File: src/rtl/can_clic_ctrl.sv
// can_clic_ctrl: CLIC sequencing controller.
// Holds per-source pending/enable/priority state and the running threshold.
// Arbitrates the highest-priority pending, enabled source strictly above the
// threshold, presents it over a registered valid/take handshake, and stacks
// preempted thresholds so that nested returns restore them.
module can_clic_ctrl #(
    parameter int NR_INDEX_BITS = 3,
    parameter int NR_PRIO_BITS  = 3,
    parameter int STACK_DEPTH   = 4
) (
    input  logic                               clk,
    input  logic                               reset,
    input  logic [(2**NR_INDEX_BITS)-2:0]      irq_set,
    input  logic                               cfg_we,
    input  logic [NR_INDEX_BITS-1:0]           cfg_idx,
    input  logic [NR_PRIO_BITS-1:0]            cfg_prio,
    input  logic                               cfg_en,
    output logic                               irq_valid,
    output logic [NR_INDEX_BITS-1:0]           irq_index,
    output logic [NR_PRIO_BITS-1:0]            irq_prio,
    input  logic                               irq_take,
    input  logic                               irq_ret,
    output logic [NR_PRIO_BITS-1:0]            threshold,
    output logic [$clog2(STACK_DEPTH+1)-1:0]   depth,
    output logic                               err_proto
);

    localparam int NSRC = (2**NR_INDEX_BITS) - 1;
    localparam int IW   = NR_INDEX_BITS;
    localparam int PW   = NR_PRIO_BITS;
    localparam int DW   = $clog2(STACK_DEPTH+1);
    localparam logic [IW-1:0] THR_IDX = '1;

    // Registered state
    logic [NSRC-1:0] pend_q, pend_d;
    logic [NSRC-1:0] en_q,   en_d;
    logic [PW-1:0]   prio_q  [NSRC];
    logic [PW-1:0]   prio_d  [NSRC];
    logic [PW-1:0]   stack_q [STACK_DEPTH];
    logic [PW-1:0]   stack_d [STACK_DEPTH];
    logic [PW-1:0]   thr_q, thr_d;
    logic [DW-1:0]   depth_q, depth_d;
    logic            irq_valid_q, irq_valid_d;
    logic [IW-1:0]   irq_index_q, irq_index_d;
    logic [PW-1:0]   irq_prio_q, irq_prio_d;
    logic            err_q, err_d;

    // Arbitration result
    logic            win_found;
    logic [IW-1:0]   win_idx;
    logic [PW-1:0]   win_prio;
    logic            req;

    // Handshake decode
    logic            take_fire;
    logic            ret_fire;
    logic            full;
    logic [PW-1:0]   pop_val;

    assign full      = (depth_q == DW'(STACK_DEPTH));
    assign take_fire = irq_take & irq_valid_q;
    // A return in the same cycle as any take is dropped.
    assign ret_fire  = irq_ret & ~irq_take & (depth_q != '0);

    // Pick the best source among pending & enabled; later (higher) index wins ties,
    // and the threshold slot, which wins every tie, is modelled by the strict compare.
    always_comb begin
        win_found = 1'b0;
        win_idx   = '0;
        win_prio  = '0;
        for (int unsigned k = 0; k < NSRC; k++) begin
            if (pend_q[k] && en_q[k] && (!win_found || prio_q[k] >= win_prio)) begin
                win_found = 1'b1;
                win_idx   = IW'(k);
                win_prio  = prio_q[k];
            end
        end
        req = win_found && (win_prio > thr_q);
    end

    // Select the stacked threshold restored by a return.
    always_comb begin
        pop_val = '0;
        for (int unsigned k = 0; k < STACK_DEPTH; k++) begin
            if (depth_q == DW'(k + 1)) begin
                pop_val = stack_q[k];
            end
        end
    end

    // Next-state for pending, configuration, threshold stack and presented request.
    always_comb begin
        pend_d      = pend_q;
        en_d        = en_q;
        prio_d      = prio_q;
        stack_d     = stack_q;
        thr_d       = thr_q;
        depth_d     = depth_q;
        irq_valid_d = 1'b0;
        irq_index_d = '0;
        irq_prio_d  = '0;
        err_d       = 1'b0;

        // Pending: a set in the same cycle as the take of that index keeps it pending.
        for (int unsigned k = 0; k < NSRC; k++) begin
            pend_d[k] = irq_set[k] |
                        (pend_q[k] & ~(take_fire && (irq_index_q == IW'(k))));
        end

        // Source configuration writes.
        if (cfg_we && (cfg_idx != THR_IDX)) begin
            for (int unsigned k = 0; k < NSRC; k++) begin
                if (cfg_idx == IW'(k)) begin
                    prio_d[k] = cfg_prio;
                    en_d[k]   = cfg_en;
                end
            end
        end

        // Threshold: take beats return beats configuration write.
        if (take_fire) begin
            for (int unsigned k = 0; k < STACK_DEPTH; k++) begin
                if (depth_q == DW'(k)) begin
                    stack_d[k] = thr_q;
                end
            end
            thr_d   = irq_prio_q;
            depth_d = depth_q + DW'(1);
        end else if (ret_fire) begin
            thr_d   = pop_val;
            depth_d = depth_q - DW'(1);
        end else if (cfg_we && (cfg_idx == THR_IDX)) begin
            thr_d   = cfg_prio;
        end

        // Protocol violations: take without valid, return with nothing to return
        // from, or take and return together.
        err_d = (irq_take & ~irq_valid_q) |
                (irq_take & irq_ret) |
                (irq_ret & ~irq_take & (depth_q == '0));

        // Presented request; masked while the stack is full and for the cycle after a take.
        if (req) begin
            irq_index_d = win_idx;
            irq_prio_d  = win_prio;
        end
        irq_valid_d = req & ~full & ~take_fire;
    end

    // State registers with asynchronous clear.
    always_ff @(posedge clk or posedge reset) begin
        if (reset) begin
            pend_q      <= '0;
            en_q        <= '0;
            for (int unsigned k = 0; k < NSRC; k++) begin
                prio_q[k] <= '0;
            end
            for (int unsigned k = 0; k < STACK_DEPTH; k++) begin
                stack_q[k] <= '0;
            end
            thr_q       <= '0;
            depth_q     <= '0;
            irq_valid_q <= 1'b0;
            irq_index_q <= '0;
            irq_prio_q  <= '0;
            err_q       <= 1'b0;
        end else begin
            pend_q      <= pend_d;
            en_q        <= en_d;
            prio_q      <= prio_d;
            stack_q     <= stack_d;
            thr_q       <= thr_d;
            depth_q     <= depth_d;
            irq_valid_q <= irq_valid_d;
            irq_index_q <= irq_index_d;
            irq_prio_q  <= irq_prio_d;
            err_q       <= err_d;
        end
    end

    assign irq_valid = irq_valid_q;
    assign irq_index = irq_index_q;
    assign irq_prio  = irq_prio_q;
    assign threshold = thr_q;
    assign depth     = depth_q;
    assign err_proto = err_q;

endmodule

File: config.mk
export PLATFORM = ihp-sg13g2
export DESIGN_NAME = can_clic_ctrl
export DESIGN_NICKNAME = d
export VERILOG_FILES = /design/src/rtl/can_clic_ctrl.sv
export SDC_FILE = /design/constraint.sdc
export NUM_CORES = 1
export LEC_CHECK = 0
export BUFFER_PORTS_ARGS = -buffer_cell sg13g2_buf_4
export CORE_ASPECT_RATIO = 0.7
export CORE_MARGIN = 25
export CORE_UTILIZATION = 55
export DETAILED_ROUTE_END_ITERATION = 8
export HOLD_SLACK_MARGIN = 0.15
export PLACE_DENSITY = 0.84
export SYNTH_ARGS = -nofsm -noshare
export SYNTH_HDL_FRONTEND = slang
export SYNTH_SLANG_ARGS = --single-unit
File: constraint.sdc
create_clock -name clk -period 2.9 [get_ports clk]
set_clock_uncertainty 0.1 [all_clocks]
set_input_delay 0.435 -clock clk [delete_from_list [all_inputs] [get_ports clk]]
set_output_delay 0.435 -clock clk [all_outputs]
set_load 0.1 [all_outputs]
* After elaboration in Yosys (flattened, before gate mapping)
Cells that the tools add are included.
** Operators by class
- Eq/ne operators :: 18
- Bitwise operators :: 35
- Multiplexer cells :: 31
- Add/subtract/negate cells :: 2
- Reduce and logical (&&, ||, !) cells :: 52
- Order comparisons :: 7
** Operator list (number)
- $mux 3 :: 23
- $eq 3x3->1 const B :: 8
- $logic_and 1x1->1 :: 23
- $reduce_and 2->1 :: 11
- $eq 3x2->1 const B :: 6
- $ge 3x3->1 :: 6
- $and 1x1->1 :: 15
- $not 1->1 :: 11
- $eq 3x1->1 const B :: 3
- $logic_not 3->1 :: 3
- $or 1x1->1 :: 9
- $mux 1 :: 8
- $logic_not 1->1 :: 6
- $logic_or 1x1->1 :: 6
- $reduce_bool 3->1 :: 2
- $add 3x1->3 const B :: 1
- $gt 3x3->1 :: 1
- $ne 3x3->1 const B :: 1
- $sub 3x1->3 const B :: 1
- $reduce_bool 2->1 :: 1
** Storage, ports and cells
- Flip-flop bits (word level) :: 61
- Output and inout bits :: 14
- Word-level logic and storage cells :: 170

* Depth between registers and ports, before layout
Gate-level depths: netlist of run 1.
- Word-level depth :: 30
- Gate-level depth with buffers :: 15
- Depth with buffers taken out :: 11

* Least setup slack after synthesis of run 1
OpenSTA, ideal clock, no wires.
- Kind :: register to register
- Start :: register prio_q[11] (netlist bit)
- End :: register irq_index_q[0], in the netlist irq_index[0]
- Period minus slack after synthesis :: 2155 ps
- Arrival :: 1916 ps
- Data required time :: 2661 ps
- Setup time :: 139 ps
- Slack :: 745 ps
- Stages on the path, launching flop included :: 14
- Buffers on the path :: 2
- Path through :: dfrbpq_1 -> nand3_1 -> a221oi_1 -> or4_2 -> nand3_1 -> a221oi_1 -> and3_1 -> buf_2 -> o21ai_1 -> a21o_1 -> a221oi_1 -> buf_4 -> o21ai_1 -> a221oi_1
** On the way
- Word-level cells in the longest chain between the ends :: 19
- Elaborated cells on any way between the ends :: 30
** Ends and longest elaborated chain
- from (decl) :: line 37 : logic [PW-1:0] prio_q [NSRC];
- from (signal assigned) :: line 170 : prio_q <= prio_d;
- $ge 3x3->1 :: line 72 : if (pend_q[k] && en_q[k] && (!win_found || prio_q[k] >= win_prio)) begin
- $logic_or 1x1->1 :: line 72
- $logic_and 1x1->1 :: line 72
- $mux 3 or $mux 1 (tied branches) :: line 72
- $ge 3x3->1 or $logic_not 1->1 (tied branches) :: line 72
- $logic_or 1x1->1 :: line 72
- $logic_and 1x1->1 :: line 72
- $mux 3 or $mux 1 (tied branches) :: line 72
- [... 4 more ...]
- $ge 3x3->1 or $logic_not 1->1 (tied branches) :: line 72
- $logic_or 1x1->1 :: line 72
- $logic_and 1x1->1 :: line 72
- $mux 3 :: line 72
- $gt 3x3->1 :: line 78 : req = win_found && (win_prio > thr_q);
- $logic_and 1x1->1 :: line 78
- $mux 3 * :: line 143 : if (req) begin
- via irq_index_d[0] :: line 44 : logic [IW-1:0] irq_index_q, irq_index_d;
- to (signal assigned) :: line 175 : irq_index_q <= irq_index_d;
- to (decl) :: line 44
The timed path passes the listed nets; every way through them passes the cells marked *.
A chain may end at the register's enable or synchronous reset.

* Worst setup path after layout of run 1
- Start :: register pend_q[1]
- End :: register irq_index_q[1], in the netlist irq_index[1]
** On the way
- Word-level cells in the longest chain between the ends :: 26
- Elaborated cells on any way between the ends :: 42
** Ends and longest elaborated chain
- from (decl) :: line 35 : logic [NSRC-1:0] pend_q, pend_d;
- from (signal assigned) :: line 168 : pend_q <= pend_d;
- $logic_and 1x1->1 * (2 in series) :: line 72
- $mux 3 or $mux 1 (tied branches) :: line 72
- $ge 3x3->1 or $logic_not 1->1 (tied branches) :: line 72
- $logic_or 1x1->1 :: line 72
- $logic_and 1x1->1 :: line 72
- $mux 3 or $mux 1 (tied branches) :: line 72
- $ge 3x3->1 or $logic_not 1->1 (tied branches) :: line 72
- $logic_or 1x1->1 :: line 72
- [... 10 more ...]
- $ge 3x3->1 or $logic_not 1->1 (tied branches) :: line 72
- $logic_or 1x1->1 :: line 72
- $logic_and 1x1->1 :: line 72
- $mux 3 :: line 72
- $gt 3x3->1 :: line 78
- $logic_and 1x1->1 :: line 78
- $mux 3 * :: line 143
- via irq_index_d[1] :: line 44
Marked as above.

==> results of run 1 <==
## cells in the final DEF (no fill, tap or decap), drive strengths merged, types with 3 or more instances in the layout
master	n
and3	5
a221oi	19
a21o	12
or2	12
a22oi	9
and2	13
nor2	23
and4	3
nor4	4
a21oi	28
nand4	7
dlygate4sd3	7
nor2b	9
mux2	39
nor3	10
buf	64
inv	25
xnor2	3
nand3	26
dfrbpq	61
or3	3
nand2	36
nand2b	17
o21ai	35
## worst max path at each step
stage,startpoint,to,slack [ns],cells after the start
after floorplan,prio_q[11]$_DFFE_PP0P_,irq_index[0]$_DFF_PP0_,0.75,13
after global placement,prio_q[11]$_DFFE_PP0P_,irq_index[1]$_DFF_PP0_,0.39,11
after detailed placement,prio_q[20]$_DFFE_PP0P_,irq_index[1]$_DFF_PP0_,0.22,11
after CTS,prio_q[20]$_DFFE_PP0P_,irq_index[1]$_DFF_PP0_,0.22,11
after global routing,prio_q[20]$_DFFE_PP0P_,irq_index[1]$_DFF_PP0_,0.07,12
final,pend_q[1]$_DFF_PP0_,irq_index[1]$_DFF_PP0_,0.30,12
## metrics by stage
stage / util / cells / total power [mW] / area, µm² / hold slack (ns)
after floorplan: - / 433 / 2.70 / 6790 / 0.162
after global placement: 0.590 / 444 / 2.98 / 7060 / 0.180
after detailed placement: 0.590 / 444 / 3.03 / 7060 / 0.196
after CTS: 0.632 / 470 / 3.71 / 7570 / 0.151
after global routing: 0.634 / 472 / 3.92 / 7600 / 0.164
final: 0.634 / 472 / 3.74 / 7600 / 0.182
## cell families after synthesis
| family | share of synthesized area |
|---|---|
| xor+xnor | 0.00642 |
| compound gates | 0.164 |
| buf+inv | 0.0604 |
| mux | 0.104 |
| flops | 0.440 |
| simple gates | 0.225 |
## flip-flops by register name, summed over array words and instances (netlist names), 3 cells and up
name / flops
depth: 3
en_q: 7
irq_prio: 3
prio_q: 21
pend_q: 7
threshold: 3
irq_index: 3
stack_q: 12
## layout make-up
type                       instances  area (µm²)  share of cell area
clock buffer                      17         392              0.0516
clock inverter                     3        16.3             0.00215
inverter                          22         120              0.0158
multi-input combinational        315        3390               0.446
sequential                        61        2990               0.393
timing repair buffer              54         689              0.0908
## critical path, stage by stage (launching register included)
cell and delay [ns]:
dfrbpq_1 0.26, nand3_1 0.24, and4_1 0.18, o21ai_1 0.17, nand3_1 0.19, a221oi_1 0.21
and3_1 0.21, o21ai_1 0.08, a21o_1 0.16, a221oi_1 0.17, buf_2 0.14, o21ai_1 0.17
a221oi_1 0.16
## Yosys cell counts (4+ instances only)
master,number
dfrbpq_1,61
mux2_1,39
nand2_1,36
o21ai_1,35
buf_1,29
nand3_1,26
a21oi_1,25
inv_1,22
nor2_1,22
a221oi_1,19
nand2b_1,17
and2_1,13
a21o_1,12
or2_1,12
a22oi_1,9
nor2b_1,9
nor3_1,9
nand4_1,7
and3_1,5
nor4_1,4
## routing by layer
metal / track usage / wire (µm) / up-vias
Metal5: 0 / 94 / -
Metal4: 0.000708 / 519 / 9
Metal3: 0.139 / 7200 / 132
Metal2: 0.175 / 6510 / 1565
Metal1: - / - / 1659
## report_power, final
part / switching (mW) / internal [mW]
Sequential: 0.172 / 1.48
Clock: 0.247 / 0.418
Combinational: 0.910 / 0.509
## timing repair
action | 4_1_cts | 5_1_grt
hold buffers | 6 | 1
setup buffers | 0 | 1
hold endpoints to repair | 6 | 1
setup endpoints to repair | 0 | 5
==> impl_metrics.toml, run 1 <==
[run_status]
status = "complete, but fails checks"
violations = "max-fanout violations"

[power_and_ir_drop]
power_density_nw_per_um2 = 492
vdd_ir_drop_max_mv = 10.7
p_leak_nw = 325

[worst_setup_path]
cp_max_fo = 6
worstPathRequired_ns = 2.99
startpoint_type = "flop"
critical_path_class = "reg -> reg"
rr_worst_depth = 12
rr_endpoint = "irq_index[1]$_DFF_PP0_"
rrSetupSlack_ns = 0.30
arrival_ns = 2.68
worstSetupEndpointType = "flop"
rr_startpoint = "pend_q[1]$_DFF_PP0_"

[clocking]
numCtsBuffers = 17
ctsResizeCount = 0
cts_buffer_depth = 2
clk_pin_slew_ns = 0.03
clock_latency_ns = 0.34
root_buffer = "buf_4"
cts_max_level = 4
cts_num_sinks = 61
cts_tree = "built"

[place]
gp_congestion = 0.522
pre_cts_slack_ns = 0.218
hpwlAfterDp_um = 11000
io_buffer_count = 32

[floorplanning]
core_um2 = 12000
die_x_um = 183
die_h_um = 143
rows = 24
ios = 33
dieArea_um2 = 26100
initial_core_util = 0.567
tap_cells = 0

[route]
wirelength_um = 14300
viasPerCell = 7.13
drtIter0Drc = 359
drt_pass1_iterations = 4
wl_per_cell_um = 30.3
drc = 0
final_antenna_net_count = 0
vias = 3365

[sta]
slew_headroom = 0.754
setup_tns_ns = 0
finalCriticalPeriod_ns = 2.60
fmaxAchievable_mhz = 385
drv_fanout = 1
rsz0062_at_grt = "no"
period_share = 0.895
finalMaxSlewViolations = 0
hold_viol_final = 0
tightest_slew_ns = 0.617
setup_viol = 0
fin_ws_ns = 0.304

[global_routing]
gr-total-overflow = 0
track_usage = 0.0775
grt_pass1_vias = 3525
antenna_found_initial = 0
grt_max_degree = 17
grt_pass1_wl_um = 22900

[logic_synthesis]
synth_top_area_share = 0.440
synth_top_area_cell = "dfrbpq_1"
yosys.cell_types.count = 31
syn_inst = 433
ys_seq_area_frac = 0.440
synth_area_per_cell_um2 = 15.7
syn_nets = 452
ys_ff_latch = 61
synth_ff_type = "dfrbpq_1"
yosysWarnings = 1
synth_area_um2 = 6790
ys_top_cells_by_area = "dfrbpq_1, mux2_1, o21ai_1"

[worst_hold_path]
min_path_type = "in -> reg"
hold_depth = 3
min_from = "irq_ret"
hold-path-endpoint = "err_proto$_DFF_PP0_"

[finish]
nets = 490
num_antenna_cells = 0
drive_gt1_frac = 0.119
syn_to_final_growth_pct = 11.9
n_fill_cell = 597

[job]
cap_violations = 0
(Power assumes the default switching activity.)
==> inputs of run 2 (changes only) <==
==> constraint.sdc (replaced) <==
create_clock -name clk -period 2.9 [get_ports clk]
set_clock_uncertainty 0.1 [all_clocks]
set_input_delay 0.435 -clock clk [delete_from_list [all_inputs] [get_ports clk]]
set_output_delay 0.435 -clock clk [all_outputs]
set_load 0.02 [all_outputs]
==> run 2 against run 1 <==
The flow still finishes with violations (max-fanout violations); wire length fell by 1.2%; sequential power barely moved; combinational power fell by 18%; critical path depth did not move; first-iteration DRC count fell by 30%; global-route usage fell by 0.27 points; maximum frequency fell by 2.0%; register-to-register slack got worse by 0.05 ns; worst setup slack got worse by 0.052 ns; core utilization fell by 0.48 points; hold slack got worse by 0.0090 ns; critical endpoint is now irq_index[0]$_DFF_PP0_; largest power group unchanged; highest routed layer unchanged.
==> impl_metrics.toml, run 2 (synthesized netlist as in run 1, its figures left out) <==
[sta]
slew_headroom = 0.778
drv_fanout = 1
finalCriticalPeriod_ns = 2.65
hold_viol_final = 0
finalMaxSlewViolations = 0
period_share = 0.913
setup_tns_ns = 0
fmaxAchievable_mhz = 378
rsz0062_at_grt = "no"
setup_viol = 0
tightest_slew_ns = 0.556

[place]
hpwlAfterDp_um = 11100
io_buffer_count = 32
placed_cells = 444
gp_congestion = 0.525

[route]
viasPerCell = 7.23
drtIter0Drc = 252
wl_metal3_um = 7170
dr.max_layer_used = "Metal5"
drc = 0
drt_pass1_iterations = 5
wl_per_cell_um = 30.2
wirelength_um = 14200
wl_metal2_um = 6360
final_antenna_net_count = 0
vias = 3390
route.metal4.wl_um = 581

[clocking]
ctsResizeCount = 0
cts_tree = "built"
cts_buffer_depth = 2
cts_max_level = 4
clock_latency_ns = 0.33
cts_num_sinks = 61
clk_pin_slew_ns = 0.03
root_buffer = "buf_4"
numCtsBuffers = 17

[finish]
drive_gt1_frac = 0.119
nets = 487
largestRegisters = "prio_q x21, stack_q x12"
n_fill_cell = 593
largest_register = "prio_q"
syn_to_final_growth_pct = 11.0
multiInputGateArea_um2 = 3390
num_antenna_cells = 0
final_cell_mix = "dfrbpq_1, mux2_1, nand2_1"
regArea_um2 = 2990
layout.cells.non_filler = 469
layout_commonest_cell = "dfrbpq_1"
largest_reg_flops = 21

[power_and_ir_drop]
pwr-share-clk = 0.188
seqPwrFrac = 0.475
power_density_nw_per_um2 = 462
p_leak_nw = 326
vdd_ir_drop_max_mv = 5.95
p_int_mw = 2.40
swShare = 0.310
power_frac_comb = 0.337
p_sw_mw = 1.08

[run_status]
status = "complete, but fails checks"
violations = "max-fanout violations"

[floorplanning]
initial_core_util = 0.567
die_h_um = 143
dieArea_um2 = 26100
ios = 33
rows = 24
die_x_um = 183
core_um2 = 12000
tap_cells = 0

[worst_setup_path]
cp_max_fo = 6
worstPathRequired_ns = 2.98
worstSetupEndpointType = "flop"
critical_path_class = "reg -> reg"
arrival_ns = 2.73
startpoint_type = "flop"

[global_routing]
grt_pass1_wl_um = 22300
gr-total-overflow = 0
grt_pass1_vias = 3421
antenna_found_initial = 0
track_usage = 0.0749
grt_max_degree = 17

[job]
cap_violations = 0

[worst_hold_path]
min_path_type = "in -> reg"
run 2: timing repair:
item / in CTS / in global routing
hold endpoints to repair: 0 / 3
hold buffers: 0 / 3
setup buffers: 0 / 2
endpoints found under the setup margin: 0 / 6
run 2: worst paths after layout:
kind                                         start                       to  slack, ns  cells after the start
setup reg to reg               pend_q[1]$_DFF_PP0_   irq_index[0]$_DFF_PP0_       0.25                     12
setup / recovery               pend_q[1]$_DFF_PP0_   irq_index[0]$_DFF_PP0_       0.25                     12
hold / removal                          irq_set[3]      pend_q[3]$_DFF_PP0_       0.17                      2
min in group asynchronous                    reset   irq_index[2]$_DFF_PP0_       0.34                      2
max in group asynchronous                    reset   stack_q[6]$_DFFE_PP0P_       1.81                      4
hold reg to reg            stack_q[11]$_DFFE_PP0P_  stack_q[11]$_DFFE_PP0P_       0.20                      2
run 2: critical path, cell delays in order (launching register included):
cell and delay [ns]:
dfrbpq_1 0.27, nand3_1 0.25, and4_1 0.20, o21ai_1 0.19, nand3_1 0.18, a221oi_1 0.21, and3_1 0.22, o21ai_1 0.08
a21o_1 0.18, a221oi_1 0.18, buf_2 0.14, o21ai_1 0.14, a221oi_1 0.16
run 2: area by class of cell:
| cell class | instances | share of cell area |
|---|---|---|
| timing repair buffer | 51 | 0.0838 |
| sequential | 61 | 0.396 |
| clock inverter | 3 | 0.00217 |
| inverter | 22 | 0.0159 |
| multi-input combinational | 315 | 0.450 |
| clock buffer | 17 | 0.0520 |
run 2: power by group through the flow:
stage                     combinational, mW  sequential [mW]  clock [mW]
after CTS                              1.13             1.65       0.659
after global placement                 1.08             1.65           0
after detailed placement               1.12             1.66           0
after floorplan                       0.828             1.63           0
final                                  1.17             1.65       0.655
after global routing                   1.28             1.68       0.699
run 2: per-layer routing:
| layer | vias to the layer above | track usage |
|---|---|---|
| Metal4 | 8 | 0.000708 |
| Metal1 | 1648 | - |
| Metal2 | 1587 | 0.162 |
| Metal3 | 147 | 0.139 |
| Metal5 | - | 0 |
run 2: metrics by stage:
step	instance area, µm²	hold slack [ns]	setup WS (ns)	total power, mW	utilization
floorplan	6790	0.162	0.754	2.45	-
global placement	7060	0.184	0.429	2.73	0.590
detailed placement	7060	0.195	0.217	2.78	0.590
CTS	7470	0.153	0.198	3.44	0.624
global route	7540	0.157	0.0267	3.66	0.629
finish	7540	0.173	0.252	3.48	0.629
==> inputs of run 3 (changes only) <==
--- a/config.mk
+++ b/config.mk
@@ -11,7 +11,7 @@
 export CORE_UTILIZATION = 55
 export DETAILED_ROUTE_END_ITERATION = 8
 export HOLD_SLACK_MARGIN = 0.15
-export PLACE_DENSITY = 0.84
+export PLACE_DENSITY = 0.76
 export SYNTH_ARGS = -nofsm -noshare
 export SYNTH_HDL_FRONTEND = slang
 export SYNTH_SLANG_ARGS = --single-unit
==> run 3 against run 2 <==
The run still ends with max-fanout violations unresolved; die area unchanged; non-clock buffer count increased by 7; maximum frequency increased by 0.32%; register-to-register slack about the same; final area increased by 1.2%; sequential power about the same; flip-flop and latch count unchanged; count of clock-buffer cells in the layout unchanged; wire length increased by 0.55%; hold slack improved by 0.012 ns; global-route usage increased by 0.27 points; via count decreased by 2.4%; critical path type unchanged; largest power group unchanged.
==> impl_metrics.toml, run 3 (synthesized netlist as in run 1, its figures left out) <==
[run_status]
status = "complete, but fails checks"
violations = "max-fanout violations"

[clocking]
numCtsBuffers = 17
root_buffer = "buf_4"
cts_buffer_depth = 2
cts_num_sinks = 61
clk_pin_slew_ns = 0.03
cts_tree = "built"
cts_max_level = 4
clock_latency_ns = 0.33

[worst_setup_path]
rr_startpoint = "prio_q[20]$_DFFE_PP0P_"
worstPathRequired_ns = 2.97
startpoint_type = "flop"
critical_path_class = "reg -> reg"
worstSetupEndpointType = "flop"
arrival_ns = 2.71
cp_max_fo = 7
rr_endpoint = "irq_index[0]$_DFF_PP0_"
rrSetupSlack_ns = 0.26
rr_worst_depth = 12

[worst_hold_path]
min_from = "stack_q[11]$_DFFE_PP0P_"
hold-path-endpoint = "stack_q[11]$_DFFE_PP0P_"
min_path_type = "reg -> reg"
hold_depth = 2

[finish]
syn_to_final_growth_pct = 12.3
largestRegisters = "prio_q x21, stack_q x12"
drive_gt1_frac = 0.118
num_antenna_cells = 0
final_cell_mix = "dfrbpq_1, mux2_1, nand2_1"
largest_register = "prio_q"
layout.cells.non_filler = 476
layout_commonest_cell = "dfrbpq_1"
nets = 494
largest_reg_flops = 21

[global_routing]
gr-total-overflow = 0
gr-usage-metal2 = 0.175
top_usage_layer = "Metal2"
grt_pass1_vias = 3532
grt_max_degree = 17
antenna_found_initial = 0
grt_util_metal3 = 0.137
grt_pass1_wl_um = 22900
grt_use_metal4 = 0.00337
track_usage = 0.0775

[place]
hpwlAfterDp_um = 10900
placed_cells = 446
gp_congestion = 0.513
io_buffer_count = 32
pre_cts_slack_ns = 0.224

[route]
viasPerCell = 6.95
wirelength_um = 14200
drc = 0
vias = 3309
final_antenna_net_count = 0
drt_pass1_iterations = 4
drtIter0Drc = 329
wl_per_cell_um = 29.9

[floorplanning]
tap_cells = 0
die_x_um = 183
die_h_um = 143
initial_core_util = 0.567
rows = 24
core_um2 = 12000
dieArea_um2 = 26100
ios = 33

[sta]
hold_viol_final = 0
setup_tns_ns = 0
finalCriticalPeriod_ns = 2.64
tightest_slew_ns = 0.517
finalMaxSlewViolations = 0
setup_viol = 0
slew_headroom = 0.794
rsz0062_at_grt = "no"
fmaxAchievable_mhz = 379
drv_fanout = 1
period_share = 0.910
fin_ws_ns = 0.261

[power_and_ir_drop]
power_density_nw_per_um2 = 457
vdd_ir_drop_max_mv = 4.94
p_leak_nw = 324

[job]
cap_violations = 0
## run 3: cell count changes in the layout (fill, tap and decap cells not counted)
| cell | change |
|---|---|
| dlygate4sd3_1 | +4 |
| buf_1 | +3 |
## run 3: power by group
part	switching, mW	total (mW)	internal (mW)
Clock	0.244	0.662	0.417
Combinational	0.668	1.18	0.510
Sequential	0.167	1.65	1.48
Total	1.08	3.49	2.41
## run 3: critical path: stages (launching register included)
cell      delay, ns
dfrbpq_1       0.25
nand3_1        0.26
and4_1         0.17
o21ai_1        0.17
nand3_1        0.20
a221oi_1       0.22
and3_1         0.22
o21ai_1        0.08
a21o_1         0.17
a221oi_1       0.17
buf_2          0.13
o21ai_1        0.15
a221oi_1       0.19
## run 3: worst max-delay path by stage
stage	slack, ns	to	cells after the start	from
after global placement	0.37	irq_index[1]$_DFF_PP0_	11	prio_q[14]$_DFFE_PP0P_
after floorplan	0.75	irq_index[0]$_DFF_PP0_	13	prio_q[11]$_DFFE_PP0P_
after detailed placement	0.22	irq_index[0]$_DFF_PP0_	11	prio_q[20]$_DFFE_PP0P_
after global routing	0.01	irq_index[0]$_DFF_PP0_	12	prio_q[20]$_DFFE_PP0P_
after CTS	0.13	irq_index[0]$_DFF_PP0_	11	prio_q[20]$_DFFE_PP0P_
final	0.26	irq_index[0]$_DFF_PP0_	12	prio_q[20]$_DFFE_PP0P_
## run 3: final cells by class
class                           count  area [µm²]
Sequential cell                    61        2990
Clock buffer                       17         392
Clock inverter                      3        16.3
Multi-Input combinational cell    315        3390
Timing Repair Buffer               58         719
Inverter                           22         120
Fill cell                         601        4350
## run 3: what timing repair did
item,CTS,global route
hold endpoints to repair,2,5
endpoints found under the setup margin,0,6
setup buffers,0,3
hold buffers,2,5
gates resized for setup,0,0
## run 3: per-stage QoR
stage / hold WS [ns] / power [mW] / instance area, µm² / utilization
after floorplan: 0.162 / 2.45 / 6790 / -
after global placement: 0.174 / 2.76 / 7080 / 0.591
after detailed placement: 0.180 / 2.78 / 7080 / 0.591
after CTS: 0.151 / 3.47 / 7520 / 0.628
after global routing: 0.196 / 3.69 / 7620 / 0.637
final: 0.185 / 3.49 / 7620 / 0.637
## run 3: routing by layer
layer / vias to the layer above / routed length, µm
Metal2: 1524 / 6580
Metal1: 1663 / -
Metal3: 117 / 7000
Metal4: 5 / 604
Metal5: - / 55
